[src/rtl/systolic_mm_core.sv]
// systolic_mm_core
//   Output-stationary NxN systolic matrix multiplier.
//   Streams in A then B (each row-major, DW bits per element), runs 3N-2
//   compute cycles through an NxN grid of multiply-accumulate cells, then
//   streams out C = A*B (optionally added to the previous C) row-major.
//
// Ports
//   clk, rst        : clock, asynchronous active-high reset
//   in_valid/ready  : input element handshake, in_data carries the element
//   signed_mode     : two's complement operands when 1 (sampled at run start)
//   acc_en          : accumulate onto previous C when 1 (sampled at run start)
//   out_valid/ready : result handshake, out_data carries one C element
//   busy            : core is not idle
//   done            : one-cycle pulse after the last C element is taken
module systolic_mm_core #(
  parameter int N     = 2,
  parameter int DW    = 8,
  parameter int ACC_W = 18
) (
  input  logic             clk,
  input  logic             rst,
  input  logic             in_valid,
  output logic             in_ready,
  input  logic [DW-1:0]    in_data,
  input  logic             signed_mode,
  input  logic             acc_en,
  output logic             out_valid,
  input  logic             out_ready,
  output logic [ACC_W-1:0] out_data,
  output logic             busy,
  output logic             done
);

  localparam int NN = N * N;
  localparam int LW = $clog2(2 * NN);
  localparam int TW = $clog2(3 * N);
  localparam int OW = $clog2(NN);

  localparam logic [LW-1:0] LOAD_LAST = LW'(2 * NN - 1);
  localparam logic [TW-1:0] COMP_LAST = TW'(3 * N - 3);
  localparam logic [OW-1:0] OUT_LAST  = OW'(NN - 1);

  typedef enum logic [1:0] {S_IDLE, S_LOAD, S_COMPUTE, S_OUT} state_t;

  state_t          state_q, state_d;
  logic [LW-1:0]   load_cnt_q, load_cnt_d;
  logic [TW-1:0]   cyc_q, cyc_d;
  logic [OW-1:0]   out_idx_q, out_idx_d;
  logic            mode_q, mode_d;
  logic            acc_en_q, acc_en_d;
  logic            done_q, done_d;
  logic            ready_q;

  logic            in_hs, out_hs, compute_act, first_cyc;

  logic [DW-1:0]    a_mem [NN];
  logic [DW-1:0]    b_mem [NN];
  logic [DW-1:0]    west  [N];
  logic [DW-1:0]    north [N];
  logic [DW-1:0]    a_pipe [N*(N-1)];
  logic [DW-1:0]    b_pipe [N*(N-1)];
  logic [ACC_W-1:0] acc_flat [NN];

  // ready_q keeps in_ready low until the first edge after reset releases
  assign in_ready    = ready_q & ((state_q == S_IDLE) | (state_q == S_LOAD));
  assign in_hs       = in_valid & in_ready;
  assign out_valid   = (state_q == S_OUT);
  assign out_hs      = out_valid & out_ready;
  assign out_data    = out_valid ? acc_flat[out_idx_q] : '0;
  assign busy        = (state_q != S_IDLE);
  assign done        = done_q;
  assign compute_act = (state_q == S_COMPUTE);
  assign first_cyc   = (cyc_q == '0);

  always_ff @(posedge clk or posedge rst) begin
    if (rst) begin
      state_q    <= S_IDLE;
      load_cnt_q <= '0;
      cyc_q      <= '0;
      out_idx_q  <= '0;
      mode_q     <= 1'b0;
      acc_en_q   <= 1'b0;
      done_q     <= 1'b0;
      ready_q    <= 1'b0;
    end else begin
      state_q    <= state_d;
      load_cnt_q <= load_cnt_d;
      cyc_q      <= cyc_d;
      out_idx_q  <= out_idx_d;
      mode_q     <= mode_d;
      acc_en_q   <= acc_en_d;
      done_q     <= done_d;
      ready_q    <= 1'b1;
    end
  end

  always_comb begin
    state_d    = state_q;
    load_cnt_d = load_cnt_q;
    cyc_d      = cyc_q;
    out_idx_d  = out_idx_q;
    mode_d     = mode_q;
    acc_en_d   = acc_en_q;
    done_d     = 1'b0;
    case (state_q)
      S_IDLE: begin
        if (in_hs) begin
          state_d    = S_LOAD;
          load_cnt_d = LW'(1);
          mode_d     = signed_mode;
          acc_en_d   = acc_en;
        end
      end
      S_LOAD: begin
        if (in_hs) begin
          if (load_cnt_q == LOAD_LAST) begin
            state_d    = S_COMPUTE;
            load_cnt_d = '0;
            cyc_d      = '0;
          end else begin
            load_cnt_d = load_cnt_q + LW'(1);
          end
        end
      end
      S_COMPUTE: begin
        if (cyc_q == COMP_LAST) begin
          state_d   = S_OUT;
          cyc_d     = '0;
          out_idx_d = '0;
        end else begin
          cyc_d = cyc_q + TW'(1);
        end
      end
      S_OUT: begin
        if (out_hs) begin
          if (out_idx_q == OUT_LAST) begin
            state_d   = S_IDLE;
            out_idx_d = '0;
            done_d    = 1'b1;
          end else begin
            out_idx_d = out_idx_q + OW'(1);
          end
        end
      end
      default: state_d = S_IDLE;
    endcase
  end

  genvar gi, gj;

  // Operand store: element number load_cnt_q lands in A for 0..NN-1, B after
  for (gi = 0; gi < NN; gi++) begin : g_mem
    logic [DW-1:0] a_q, b_q;
    always_ff @(posedge clk or posedge rst) begin
      if (rst) begin
        a_q <= '0;
        b_q <= '0;
      end else if (in_hs) begin
        if (load_cnt_q == LW'(gi))      a_q <= in_data;
        if (load_cnt_q == LW'(NN + gi)) b_q <= in_data;
      end
    end
    assign a_mem[gi] = a_q;
    assign b_mem[gi] = b_q;
  end

  // Skewed edge feeds: row i of A (column j of B) starts i (j) cycles late;
  // anything outside the N-cycle window is a zero operand.
  for (gi = 0; gi < N; gi++) begin : g_edge
    logic [DW-1:0] w_v, n_v;
    always_comb begin
      w_v = '0;
      n_v = '0;
      for (int k = 0; k < N; k++) begin
        if (cyc_q == TW'(gi + k)) begin
          w_v = a_mem[gi*N + k];
          n_v = b_mem[k*N + gi];
        end
      end
    end
    assign west[gi]  = w_v;
    assign north[gi] = n_v;
  end

  for (gi = 0; gi < N; gi++) begin : g_row
    for (gj = 0; gj < N; gj++) begin : g_col
      logic [DW-1:0]        a_in, b_in;
      logic signed [DW:0]   a_s, b_s;
      logic signed [2*DW+1:0] p_s;
      logic [ACC_W-1:0]     term, acc_q, acc_d;

      if (gj == 0) begin : g_a_edge
        assign a_in = west[gi];
      end else begin : g_a_nbr
        assign a_in = a_pipe[gi*(N-1) + gj - 1];
      end
      if (gi == 0) begin : g_b_edge
        assign b_in = north[gj];
      end else begin : g_b_nbr
        assign b_in = b_pipe[(gi-1)*N + gj];
      end

      // One extra top bit makes a single signed multiplier cover both modes
      assign a_s = {mode_q & a_in[DW-1], a_in};
      assign b_s = {mode_q & b_in[DW-1], b_in};
      assign p_s = a_s * b_s;
      if (ACC_W > 2*DW + 2) begin : g_ext
        assign term = {{(ACC_W-2*DW-2){p_s[2*DW+1]}}, p_s};
      end else begin : g_trunc
        assign term = p_s[ACC_W-1:0];
      end

      assign acc_d = ((first_cyc & ~acc_en_q) ? '0 : acc_q) + term;

      always_ff @(posedge clk or posedge rst) begin
        if (rst)              acc_q <= '0;
        else if (compute_act) acc_q <= acc_d;
      end
      assign acc_flat[gi*N + gj] = acc_q;

      // Pass-through registers are flushed outside COMPUTE so each run starts clean
      if (gj < N-1) begin : g_pass_a
        logic [DW-1:0] a_q;
        always_ff @(posedge clk or posedge rst) begin
          if (rst) a_q <= '0;
          else     a_q <= compute_act ? a_in : '0;
        end
        assign a_pipe[gi*(N-1) + gj] = a_q;
      end
      if (gi < N-1) begin : g_pass_b
        logic [DW-1:0] b_q;
        always_ff @(posedge clk or posedge rst) begin
          if (rst) b_q <= '0;
          else     b_q <= compute_act ? b_in : '0;
        end
        assign b_pipe[gi*N + gj] = b_q;
      end
    end
  end

endmodule

[config.mk]
export PLATFORM = asap7
export DESIGN_NAME = systolic_mm_core
export DESIGN_NICKNAME = d
export VERILOG_FILES = /design/src/rtl/systolic_mm_core.sv
export SDC_FILE = /design/constraint.sdc
export NUM_CORES = 1
export LEC_CHECK = 0
export BUFFER_PORTS_ARGS = -buffer_cell BUFx2_ASAP7_75t_R
export CAP_MARGIN = 20
export CORE_ASPECT_RATIO = 1.75
export CORE_MARGIN = 3
export CORE_UTILIZATION = 30
export CORNER = BC
export CTS_CLUSTER_SIZE = 20
export DETAILED_ROUTE_END_ITERATION = 12
export PLACE_DENSITY = 0.51
export SLEW_MARGIN = 20
export SYNTH_ARGS = -nofsm -noshare
export SYNTH_HDL_FRONTEND = slang
export SYNTH_SLANG_ARGS = --single-unit
[constraint.sdc]
# times in ps, capacitances in fF
create_clock -name clk -period 1710 [get_ports clk]
set_input_delay 171 -clock clk [delete_from_list [all_inputs] [get_ports clk]]
set_output_delay 171 -clock clk [all_outputs]
set_load 0.5 [all_outputs]
==> impl_metrics.csv, run 1 <==
group,metric,value,unit
critical_path,cp-end-kind,"register",
placed_design,gp_congestion,0.580,
clocking,clk_latency,58,ps
detailed_routing,maxUsedRoutingLayer,"M5",
detailed_routing,dr.pass1.iters,4,
detailed_routing,drt_iter0_markers,525,
clocking,cts_sinks,182,
sta,hold_violations,0,
detailed_routing,wl_m2,2670,µm
floorplanning,start_util,30.4,%
floorplanning,rows,163,
layout,stdcell_area,362,µm²
detailed_routing,viasPerCell,6.78,
layout,stdcell_count,3284,
clocking,cts_buffer_depth,2,
floorplanning,die_x,31.4,µm
layout,drive_gt1_share,33.2,%
synth,synth_ff_type,"DFFASRHQNx1",
detailed_routing,ant_nets,0,
sta,rsz0062_at_grt,"no",
sta,skew,8.15,ps
grt,grt_util_all_layers,6.24,%
layout,post-route-util,32.4,%
synth,synth.largest_area_cell,"DFFASRHQNx1",
clocking,cts_tree,"done",
clocking,htree_levels,4,
sta,setup_viol,0,
synth,syn_inst,2781,
clocking,path_clk_slew,12,ps
synth,synthTopCellsByArea,"DFFASRHQNx1 20%, FAx1 16%, XNOR2x2 9.3%",
worst_hold_path,min_to,"g_row[1].g_col[1].acc_q[0]$_DFFE_PP0P_",
worst_hold_path,worstHoldStart,"g_row[1].g_col[1].acc_q[0]$_DFFE_PP0P_",
critical_path,crit_fanout,23,
detailed_routing,route.m4.wl,397,µm
synth,synth_seq_cells,182,
grt,grt_pass1_vias,21016,
run,cap_violations,0,
clocking,cts_setup_buffers,0,
synth,yosysUniqueCellTypes,45,
placed_design,place_area,351,µm²
floorplanning,dieArea,0.00159,mm²
sta,clock.fmax,1210,MHz
critical_path,slowest_delay,98,ps
critical_path,cp.required,1749,ps
placed_design,dp_hpwl,6550,µm
layout,nFillCells,5479,
synth,avgSynthCellArea,0.122,µm²
layout,nNetsFinal,3140,
grt,grt_max_degree,100,
clocking,cts_buffers,17,
synth,synth.top_cell.area_share,20.3,%
clocking,hold_buffers,0,
placed_design,port_buffers,35,
placed_design,post-place-cells,3252,
clocking,ctsResizeCount,0,
worst_hold_path,hp-class,"reg -> reg",
synth,yosysSeqAreaShare,20.3,%
detailed_routing,route.detailed.drc,0,
critical_path,reg2reg_to,"g_row[0].g_col[1].acc_q[16]$_DFFE_PP0P_",
critical_path,cp.arrival,868,ps
floorplanning,fp.dieH,50.5,µm
run_status,status,"finished clean",
critical_path,crit_chain,"INVx3 > OR3x1 > AO21x1 > NOR2x1 > INVx1 > FAx1 > INVx1 > FAx1 > INVx1 > FAx1 > FAx1 > INVx1 > FAx1 > OA21x2 > OA21x2 > OR3x1 > MAJx2 > MAJx2 > XNOR2x2 > OA21x2",
detailed_routing,finalWirelength,8220,µm
critical_path,r2r_slack,881,ps
clocking,root_buffer,"BUFx16f",
sta,worstMarginPinSlew,281,ps
sta,period_minus_slack,829,ps
detailed_routing,wl_m3,4960,µm
critical_path,worstSetupPathType,"reg -> reg",
critical_path,slowest_stage,"FAx1",
critical_path,rr_startpoint,"cyc_q[1]$_DFFE_PP0P_",
sta,setup-tns-final,0,ps
layout,area_delta_synth_final,6.53,%
synth,mappedNetlistArea,339,µm²
synth,ys_warn_count,1,
detailed_routing,via_count,22278,
critical_path,r2r_cells,20,
floorplanning,core_area,0.00112,mm²
sta,slew_violations,0,
sta,relSlewSlack,12.1,%
critical_path,path_common_cell,"FAx1",
grt,grt-ovfl-total,0,
layout,antenna_cells,0,
critical_path,setup.worst_path.start_class,"register",
synth,synth-async-reset-ratio,100,%
sta,fin_crit_sh,48.5,%
grt,grt_first_pass_wirelength,12300,µm
detailed_routing,wl_per_cell,2.50,µm
floorplanning,io_pins,36,
worst_hold_path,hold_depth,1,
-- critical path, delay by kind of cell (launching register included) --
family          cells  cell delay (ps)
simple gates        3               80
buf+inv             5              129
xor+xnor            1               21
fa+ha+maj           7              369
flops               1               96
compound gates      4              106
-- synthesized netlist by cell type (2+ instances only) --
library cell,instances
INVx1,481
FAx1,263
NOR2x1,252
NAND2x1,205
XNOR2x2,196
DFFASRHQNx1,182
OA21x2,180
BUFx2,159
AND2x2,135
OR3x1,108
AO21x1,96
MAJx2,96
XOR2x2,91
OR2x2,82
OA211x2,68
AND3x1,42
OR4x1,27
AOI21x1,24
OR5x1,11
OAI21x1,10
AO32x1,9
OA22x2,8
AND4x1,7
OAI22x1,6
AOI211x1,5
AO211x2,3
BUFx3,3
BUFx6f,3
OA221x2,3
OA222x2,3
AND5x1,2
AO221x1,2
AO22x1,2
AO31x2,2
AOI22x1,2
NAND3x1,2
OA33x2,2
XNOR2x1,2
-- kinds of logic after synthesis --
| logic type | share of synthesized area [%] |
|---|---|
| AOI/OAI and AO/OA | 13.7 |
| xor gates and xnor gates | 13.7 |
| adders and majority gates | 19.5 |
| buffers and inverters | 9.89 |
| DFF | 20.3 |
| other | 0.0129 |
| and+or+nand+nor | 22.9 |
-- registers in the layout, indices dropped and copies added, names as in the netlist --
name and cells:
g_row.g_col.acc_q 72, g_mem.a_q 32, g_mem.b_q 32, g_row.g_col.g_pass_a.a_q 16
g_row.g_col.g_pass_b.b_q 16, cyc_q 3, load_cnt_q 3, out_idx_q 2
state_q 2, acc_en_q 1, done 1, mode_q 1
ready_q 1
-- worst max-delay path by stage --
stage	startpoint	endpoint	slack [ps]	cells after the start
finish	cyc_q[1]$_DFFE_PP0P_	g_row[0].g_col[1].acc_q[16]$_DFFE_PP0P_	881	20
global route	cyc_q[1]$_DFFE_PP0P_	g_row[0].g_col[1].acc_q[16]$_DFFE_PP0P_	853	20
CTS	cyc_q[1]$_DFFE_PP0P_	g_row[0].g_col[1].acc_q[16]$_DFFE_PP0P_	884	20
detailed placement	cyc_q[1]$_DFFE_PP0P_	g_row[0].g_col[1].acc_q[16]$_DFFE_PP0P_	887	20
global placement	cyc_q[1]$_DFFE_PP0P_	g_row[0].g_col[1].acc_q[16]$_DFFE_PP0P_	898	20
floorplan	cyc_q[0]$_DFFE_PP0P_	g_row[1].g_col[1].acc_q[17]$_DFFE_PP0P_	969	33
-- cells in the final DEF (no fill, tap or decap), drive strengths merged, types with 3 or more instances in the layout --
cell       netlist  routed
OR5             11      11
TIEHI            1     183
XOR2            91      91
OA22             8       8
OA222            3       3
AND3            42      42
AND2           135     135
XNOR2          198     198
NOR2           252     252
AND4             7       7
OR4             27      27
AO21            96      96
AO211            3       3
MAJ             96      96
OA211           68      68
OR2             82      82
OR3            108     108
INV            484     488
AOI211           5       5
OAI21           10      10
OA221            3       3
NAND2          205     205
OAI22            6       6
FA             263     263
BUF            165      66
OA21           180     180
AO32             9       9
CKINVDC          0       8
AOI21           24      24
DFFASRHQN      182     182
-- stage by stage --
stage / hold WS, ps / setup slack [ps]
after global placement: 44.4 / 898
after global routing: 45.3 / 853
after detailed placement: 44.4 / 887
after floorplan: 40.0 / 969
final: 44.3 / 881
after CTS: 44.7 / 884
-- layout make-up --
type	instances	area, µm²	share of cell area, %
multi-input combinational	1949	237	65.5
sequential	182	69.0	19.1
inverter	484	21.3	5.89
tap	408	11.9	3.29
tie	183	8.00	2.21
clock buffer	20	7.80	2.16
timing repair buffer	46	3.69	1.02
clock inverter	12	3.02	0.835
-- per-layer routing --
metal	vias up	global-route usage (%)
M6	0	0
M4	60	0.982
M7	-	0
M2	13461	11.6
M5	0	1.37
M3	673	15.7
M1	8084	-
Power of run 1 is left out: the tool's default activity adds up to more than one toggle a clock period on the data nets, which glitch-free logic cannot reach.
==> run 2: changes to the inputs <==
PLACE_DENSITY = 0.53   (was 0.51)
clock period = 720 ps   (was 1710 ps; I/O delays follow)
==> run 2 against run 1 <==
Setup slack lost 860 ps. Design area rose by 2.7%. Critical path type unchanged. Largest cell class unchanged. Clock skew up 4.4 ps. Global-route usage fell by 0.077 points.
==> impl_metrics.csv, run 2 (same netlist as run 1, synthesis figures left out) <==
group,metric,value,unit
run_status,status,"finished clean",
layout,final_common_cell,"INVx1",
critical_path,cp-end-kind,"register",
run,cap_violations,0,
layout,area_delta_synth_final,9.41,%
placed_design,gp_congestion,0.598,
floorplanning,die_x,31.4,µm
detailed_routing,viasPerCell,6.64,
detailed_routing,ant_nets,0,
layout,largest_register_ffs,72,
grt,grt_util_all_layers,6.17,%
sta,rsz0062_at_grt,"yes",
critical_path,cp.arrival,741,ps
detailed_routing,via_count,22540,
sta,relSlewSlack,25.1,%
grt,grt_max_degree,97,
grt,grt_first_pass_wirelength,12300,µm
detailed_routing,finalWirelength,8150,µm
critical_path,setup.worst_path.start_class,"register",
clocking,clk_latency,61,ps
clocking,root_buffer,"BUFx16f",
detailed_routing,route.detailed.drc,0,
critical_path,crit_fanout,40,
sta,clock.fmax,1430,MHz
sta,worstMarginPinSlew,240,ps
clocking,path_clk_slew,13,ps
sta,hold_violations,0,
layout,antenna_cells,0,
floorplanning,rows,163,
placed_design,port_buffers,35,
layout,top_regs,"g_row.g_col.acc_q: 72 flops, g_mem.a_q: 32 flops, g_mem.b_q: 32 flops",
floorplanning,io_pins,36,
layout,top_register,"g_row.g_col.acc_q",
floorplanning,fp.dieH,50.5,µm
placed_design,place_ws,5.05,ps
grt,grt_pass1_vias,21272,
clocking,cts_tree,"done",
clocking,cts_buffers,17,
placed_design,dp_hpwl,6810,µm
worst_hold_path,hp-class,"in -> async",
floorplanning,start_util,30.4,%
critical_path,cp.required,759,ps
clocking,htree_levels,4,
detailed_routing,wl_per_cell,2.40,µm
sta,setup_slack,18.5,ps
placed_design,post-place-cells,3328,
floorplanning,dieArea,0.00159,mm²
sta,fin_crit_sh,97.4,%
clocking,hold_buffers,0,
grt,grt-ovfl-total,0,
sta,period_minus_slack,701,ps
layout,nNetsFinal,3252,
sta,skew,12.6,ps
layout,stdcell_count,3396,
detailed_routing,dr.pass1.iters,4,
critical_path,r2r_cells,26,
detailed_routing,drt_iter0_markers,501,
clocking,cts_buffer_depth,2,
layout,drive_gt1_share,35.7,%
sta,setup_viol,0,
layout,layout_common_cells,"480 x INVx1, 263 x FAx1, 252 x NOR2x1",
critical_path,worstSetupPathType,"reg -> reg",
floorplanning,core_area,0.00112,mm²
clocking,cts_sinks,182,
sta,slew_violations,0,
run 2: cell count changes in the layout (fill, tap and decap cells not counted), sizes merged:
cell	previous run	this run
INV	488	492
CKINVDC	8	5
BUF	66	177
run 2: what timing repair did:
item / CTS / global route
resized for setup: 0 / 1
setup buffers: 0 / 36
setup endpoints to repair: 0 / 7
run 2: worst max-delay path, stage by stage (launching register included):
cell         delay (ps)
DFFASRHQNx1          49
BUFx10               27
NAND2x1               8
OA211x2              41
NAND2x1              17
FAx1                 51
FAx1                 54
XOR2x2               35
FAx1                 28
INVx1                13
FAx1                 30
INVx1                14
FAx1                 17
INVx1                13
FAx1                 20
INVx1                16
FAx1                 21
MAJx2                28
MAJx2                22
MAJx2                21
MAJx2                22
MAJx2                21
MAJx2                22
MAJx2                21
MAJx2                20
XNOR2x2              20
OA21x2               14
run 2: final timing paths:
| check | from | to | slack, ps |
|---|---|---|---|
| setup / recovery | cyc_q[0]$_DFFE_PP0P_ | g_row[0].g_col[0].acc_q[16]$_DFFE_PP0P_ | 19 |
| hold / removal | rst | g_mem[0].b_q[4]$_DFFE_PP0P_ | 26 |
| setup reg to reg | cyc_q[0]$_DFFE_PP0P_ | g_row[0].g_col[0].acc_q[16]$_DFFE_PP0P_ | 19 |
| hold reg to reg | g_row[0].g_col[1].acc_q[0]$_DFFE_PP0P_ | g_row[0].g_col[1].acc_q[0]$_DFFE_PP0P_ | 43 |
| max in group asynchronous | rst | g_row[1].g_col[1].acc_q[8]$_DFFE_PP0P_ | 568 |
| min in group clk | signed_mode | mode_q$_DFFE_PP0P_ | 27 |
run 2: per-stage QoR:
stage                     hold WS, ps  cell area (µm²)  util, %  setup TNS, ps
final                            26.3              371     33.2              0
after global routing             22.5              371     33.2          -3.35
after CTS                        16.1              368     32.9              0
after detailed placement         42.9              358     32.0              0
after global placement           42.6              358     32.0              0
after floorplan                  40.0              347        -              0
run 2: per-layer routing:
layer  wire, µm  up-vias  global-route usage [%]
M7            0        -                       0
M6            0        0                       0
M5          191        0                    1.39
M4          383       63                   0.992
M3         5030      652                    15.8
M2         2540    13518                    11.0
M1            -     8307                       -
run 2: layout make-up:
cell class,instances,area (µm²)
Tie cell,183,8.00
Sequential cell,182,69.0
Multi-Input combinational cell,1949,237
Inverter,484,21.3
Clock buffer,19,7.73
Fill cell,5481,746
Tap cell,408,11.9
Timing Repair Buffer,158,14.1
Clock inverter,13,2.41
Power of run 2 is left out for the same reason.
==> run 3: changes to the inputs <==
CELL_PAD_IN_SITES_DETAIL_PLACEMENT = 1   (was not set)
CELL_PAD_IN_SITES_GLOBAL_PLACEMENT = 1   (was not set)
PLACE_DENSITY = 0.61   (was 0.53)
==> run 3 against run 2 <==
First-iteration DRC count up 11%. Global-route usage up 0.37 points. Highest routed layer is now M7. Via count up 2.2%. Count of clock-buffer cells in the layout unchanged. Largest cell class unchanged. Flip-flop and latch count unchanged. Wire length up 6.5%. Critical path depth up 1. Die area unchanged. Cell count up 0.47%.
==> impl_metrics.csv, run 3 (same netlist as run 1, synthesis figures left out) <==
group,metric,value,unit
run_status,status,"finished clean",
grt,top_usage_layer,"M3",
detailed_routing,wl_per_cell,2.54,µm
sta,setup_viol,0,
critical_path,cp.arrival,747,ps
placed_design,place_area,358,µm²
critical_path,r2r_cells,27,
layout,drive_gt1_share,36.2,%
clocking,cts_tree,"done",
sta,hold_violations,0,
critical_path,slowest_delay,51,ps
grt,grt_util_all_layers,6.53,%
clocking,clk_latency,63,ps
critical_path,setup.worst_path.start_class,"register",
sta,slew_violations,0,
sta,clock.fmax,1420,MHz
worst_hold_path,hold_depth,2,
grt,grt_max_degree,95,
critical_path,crit_fanout,15,
placed_design,place_ws,-2.94,ps
critical_path,worstSetupPathType,"reg -> reg",
layout,area_delta_synth_final,10.1,%
layout,post-route-util,33.4,%
grt,grt_use_m4,1.05,%
critical_path,slowest_stage,"DFFASRHQNx1",
grt,grt_first_pass_wirelength,12900,µm
detailed_routing,via_count,23044,
critical_path,cp-end-kind,"register",
detailed_routing,viasPerCell,6.75,
sta,setup_slack,17.7,ps
detailed_routing,dr.pass1.iters,4,
detailed_routing,route.detailed.drc,0,
floorplanning,core_area,0.00112,mm²
layout,stdcell_area,374,µm²
critical_path,reg2reg_to,"g_row[0].g_col[0].acc_q[16]$_DFFE_PP0P_",
critical_path,cp.required,764,ps
layout,largest_register_ffs,72,
critical_path,r2r_slack,18,ps
layout,final_common_cell,"INVx1",
critical_path,rr_startpoint,"cyc_q[1]$_DFFE_PP0P_",
critical_path,path_common_cell,"MAJx2",
floorplanning,rows,163,
layout,top_register,"g_row.g_col.acc_q",
grt,grt_pass1_vias,22413,
sta,period_minus_slack,702,ps
clocking,cts_buffer_depth,2,
sta,skew,14.1,ps
floorplanning,start_util,30.4,%
grt,use_m3,16.9,%
clocking,hold_buffers,0,
floorplanning,fp.dieH,50.5,µm
placed_design,dp_hpwl,7210,µm
worst_hold_path,min_to,"acc_en_q$_DFFE_PP0P_",
sta,hold_ws,25.7,ps
detailed_routing,drt_iter0_markers,555,
layout,top_regs,"g_row.g_col.acc_q: 72 flops, g_mem.a_q: 32 flops, g_mem.b_q: 32 flops",
layout,nNetsFinal,3268,
placed_design,port_buffers,35,
grt,grt-ovfl-total,0,
detailed_routing,finalWirelength,8680,µm
worst_hold_path,worstHoldStart,"acc_en",
floorplanning,dieArea,0.00159,mm²
floorplanning,die_x,31.4,µm
sta,worstMarginPinSlew,187,ps
detailed_routing,ant_nets,0,
clocking,root_buffer,"BUFx16f",
layout,layout_common_cells,"480 x INVx1, 263 x FAx1, 252 x NOR2x1",
placed_design,gp_congestion,0.596,
sta,fin_crit_sh,97.5,%
clocking,cts_sinks,182,
floorplanning,io_pins,36,
run,cap_violations,0,
clocking,path_clk_slew,13,ps
clocking,htree_levels,4,
sta,relSlewSlack,41.6,%
clocking,cts_buffers,17,
worst_hold_path,hp-class,"in -> reg",
layout,antenna_cells,0,
grt,use_m2,11.6,%
==> run 3: timing repair <==
action                                  CTS  global route
pin swaps                                 2            28
hold endpoints to repair                  0             0
cloned                                    0             1
endpoints found under the setup margin    2             7
gates resized for setup                   0             8
setup buffers                             3            41
==> run 3: layout make-up <==
cell class / count / area, µm²
tap: 408 / 11.9
sequential: 182 / 69.0
fill: 6628 / 743
clock buffer: 19 / 7.63
inverter: 484 / 21.3
clock inverter: 13 / 3.28
timing repair inverter: 1 / 0.0583
tie: 183 / 8.00
multi-input combinational: 1949 / 237
timing repair buffer: 173 / 15.4
==> run 3: worst max path at each step <==
stage,from,to,slack (ps),depth (start not counted)
2_1_floorplan,cyc_q[0]$_DFFE_PP0P_,g_row[1].g_col[1].acc_q[17]$_DFFE_PP0P_,1,33
3_3_place_gp,cyc_q[1]$_DFFE_PP0P_,g_row[0].g_col[0].acc_q[17]$_DFFE_PP0P_,3,22
3_5_place_dp,cyc_q[1]$_DFFE_PP0P_,g_row[0].g_col[0].acc_q[17]$_DFFE_PP0P_,-3,22
4_1_cts,cyc_q[1]$_DFFE_PP0P_,g_row[0].g_col[0].acc_q[16]$_DFFE_PP0P_,0.9,29
5_1_grt,cyc_q[1]$_DFFE_PP0P_,g_row[0].g_col[0].acc_q[16]$_DFFE_PP0P_,-3,31
6_report,cyc_q[1]$_DFFE_PP0P_,g_row[0].g_col[0].acc_q[16]$_DFFE_PP0P_,18,27
==> run 3: stage by stage <==
stage	std cells	TNS, ps
after global placement	3335	0
after detailed placement	3335	-2.94
final	3412	0
after floorplan	2963	0
after global routing	3412	-10.1
after CTS	3370	0
==> run 3: worst max-delay path: cells and delay by family, from the launching register on <==
| family | cells | cell delay, ps |
|---|---|---|
| flops | 1 | 51 |
| xor+xnor | 2 | 46 |
| compound gates | 2 | 56 |
| fa+ha+maj | 15 | 388 |
| buf+inv | 6 | 96 |
| simple gates | 2 | 39 |
==> run 3: routing by layer <==
layer	wire (µm)	share of wire, %	vias up
M7	26	0.30	-
M6	0	0	4
M3	5370	62	629
M4	378	4.4	71
M1	-	-	8340
M5	163	1.9	4
M2	2750	32	13996
Power of run 3 is left out for the same reason.
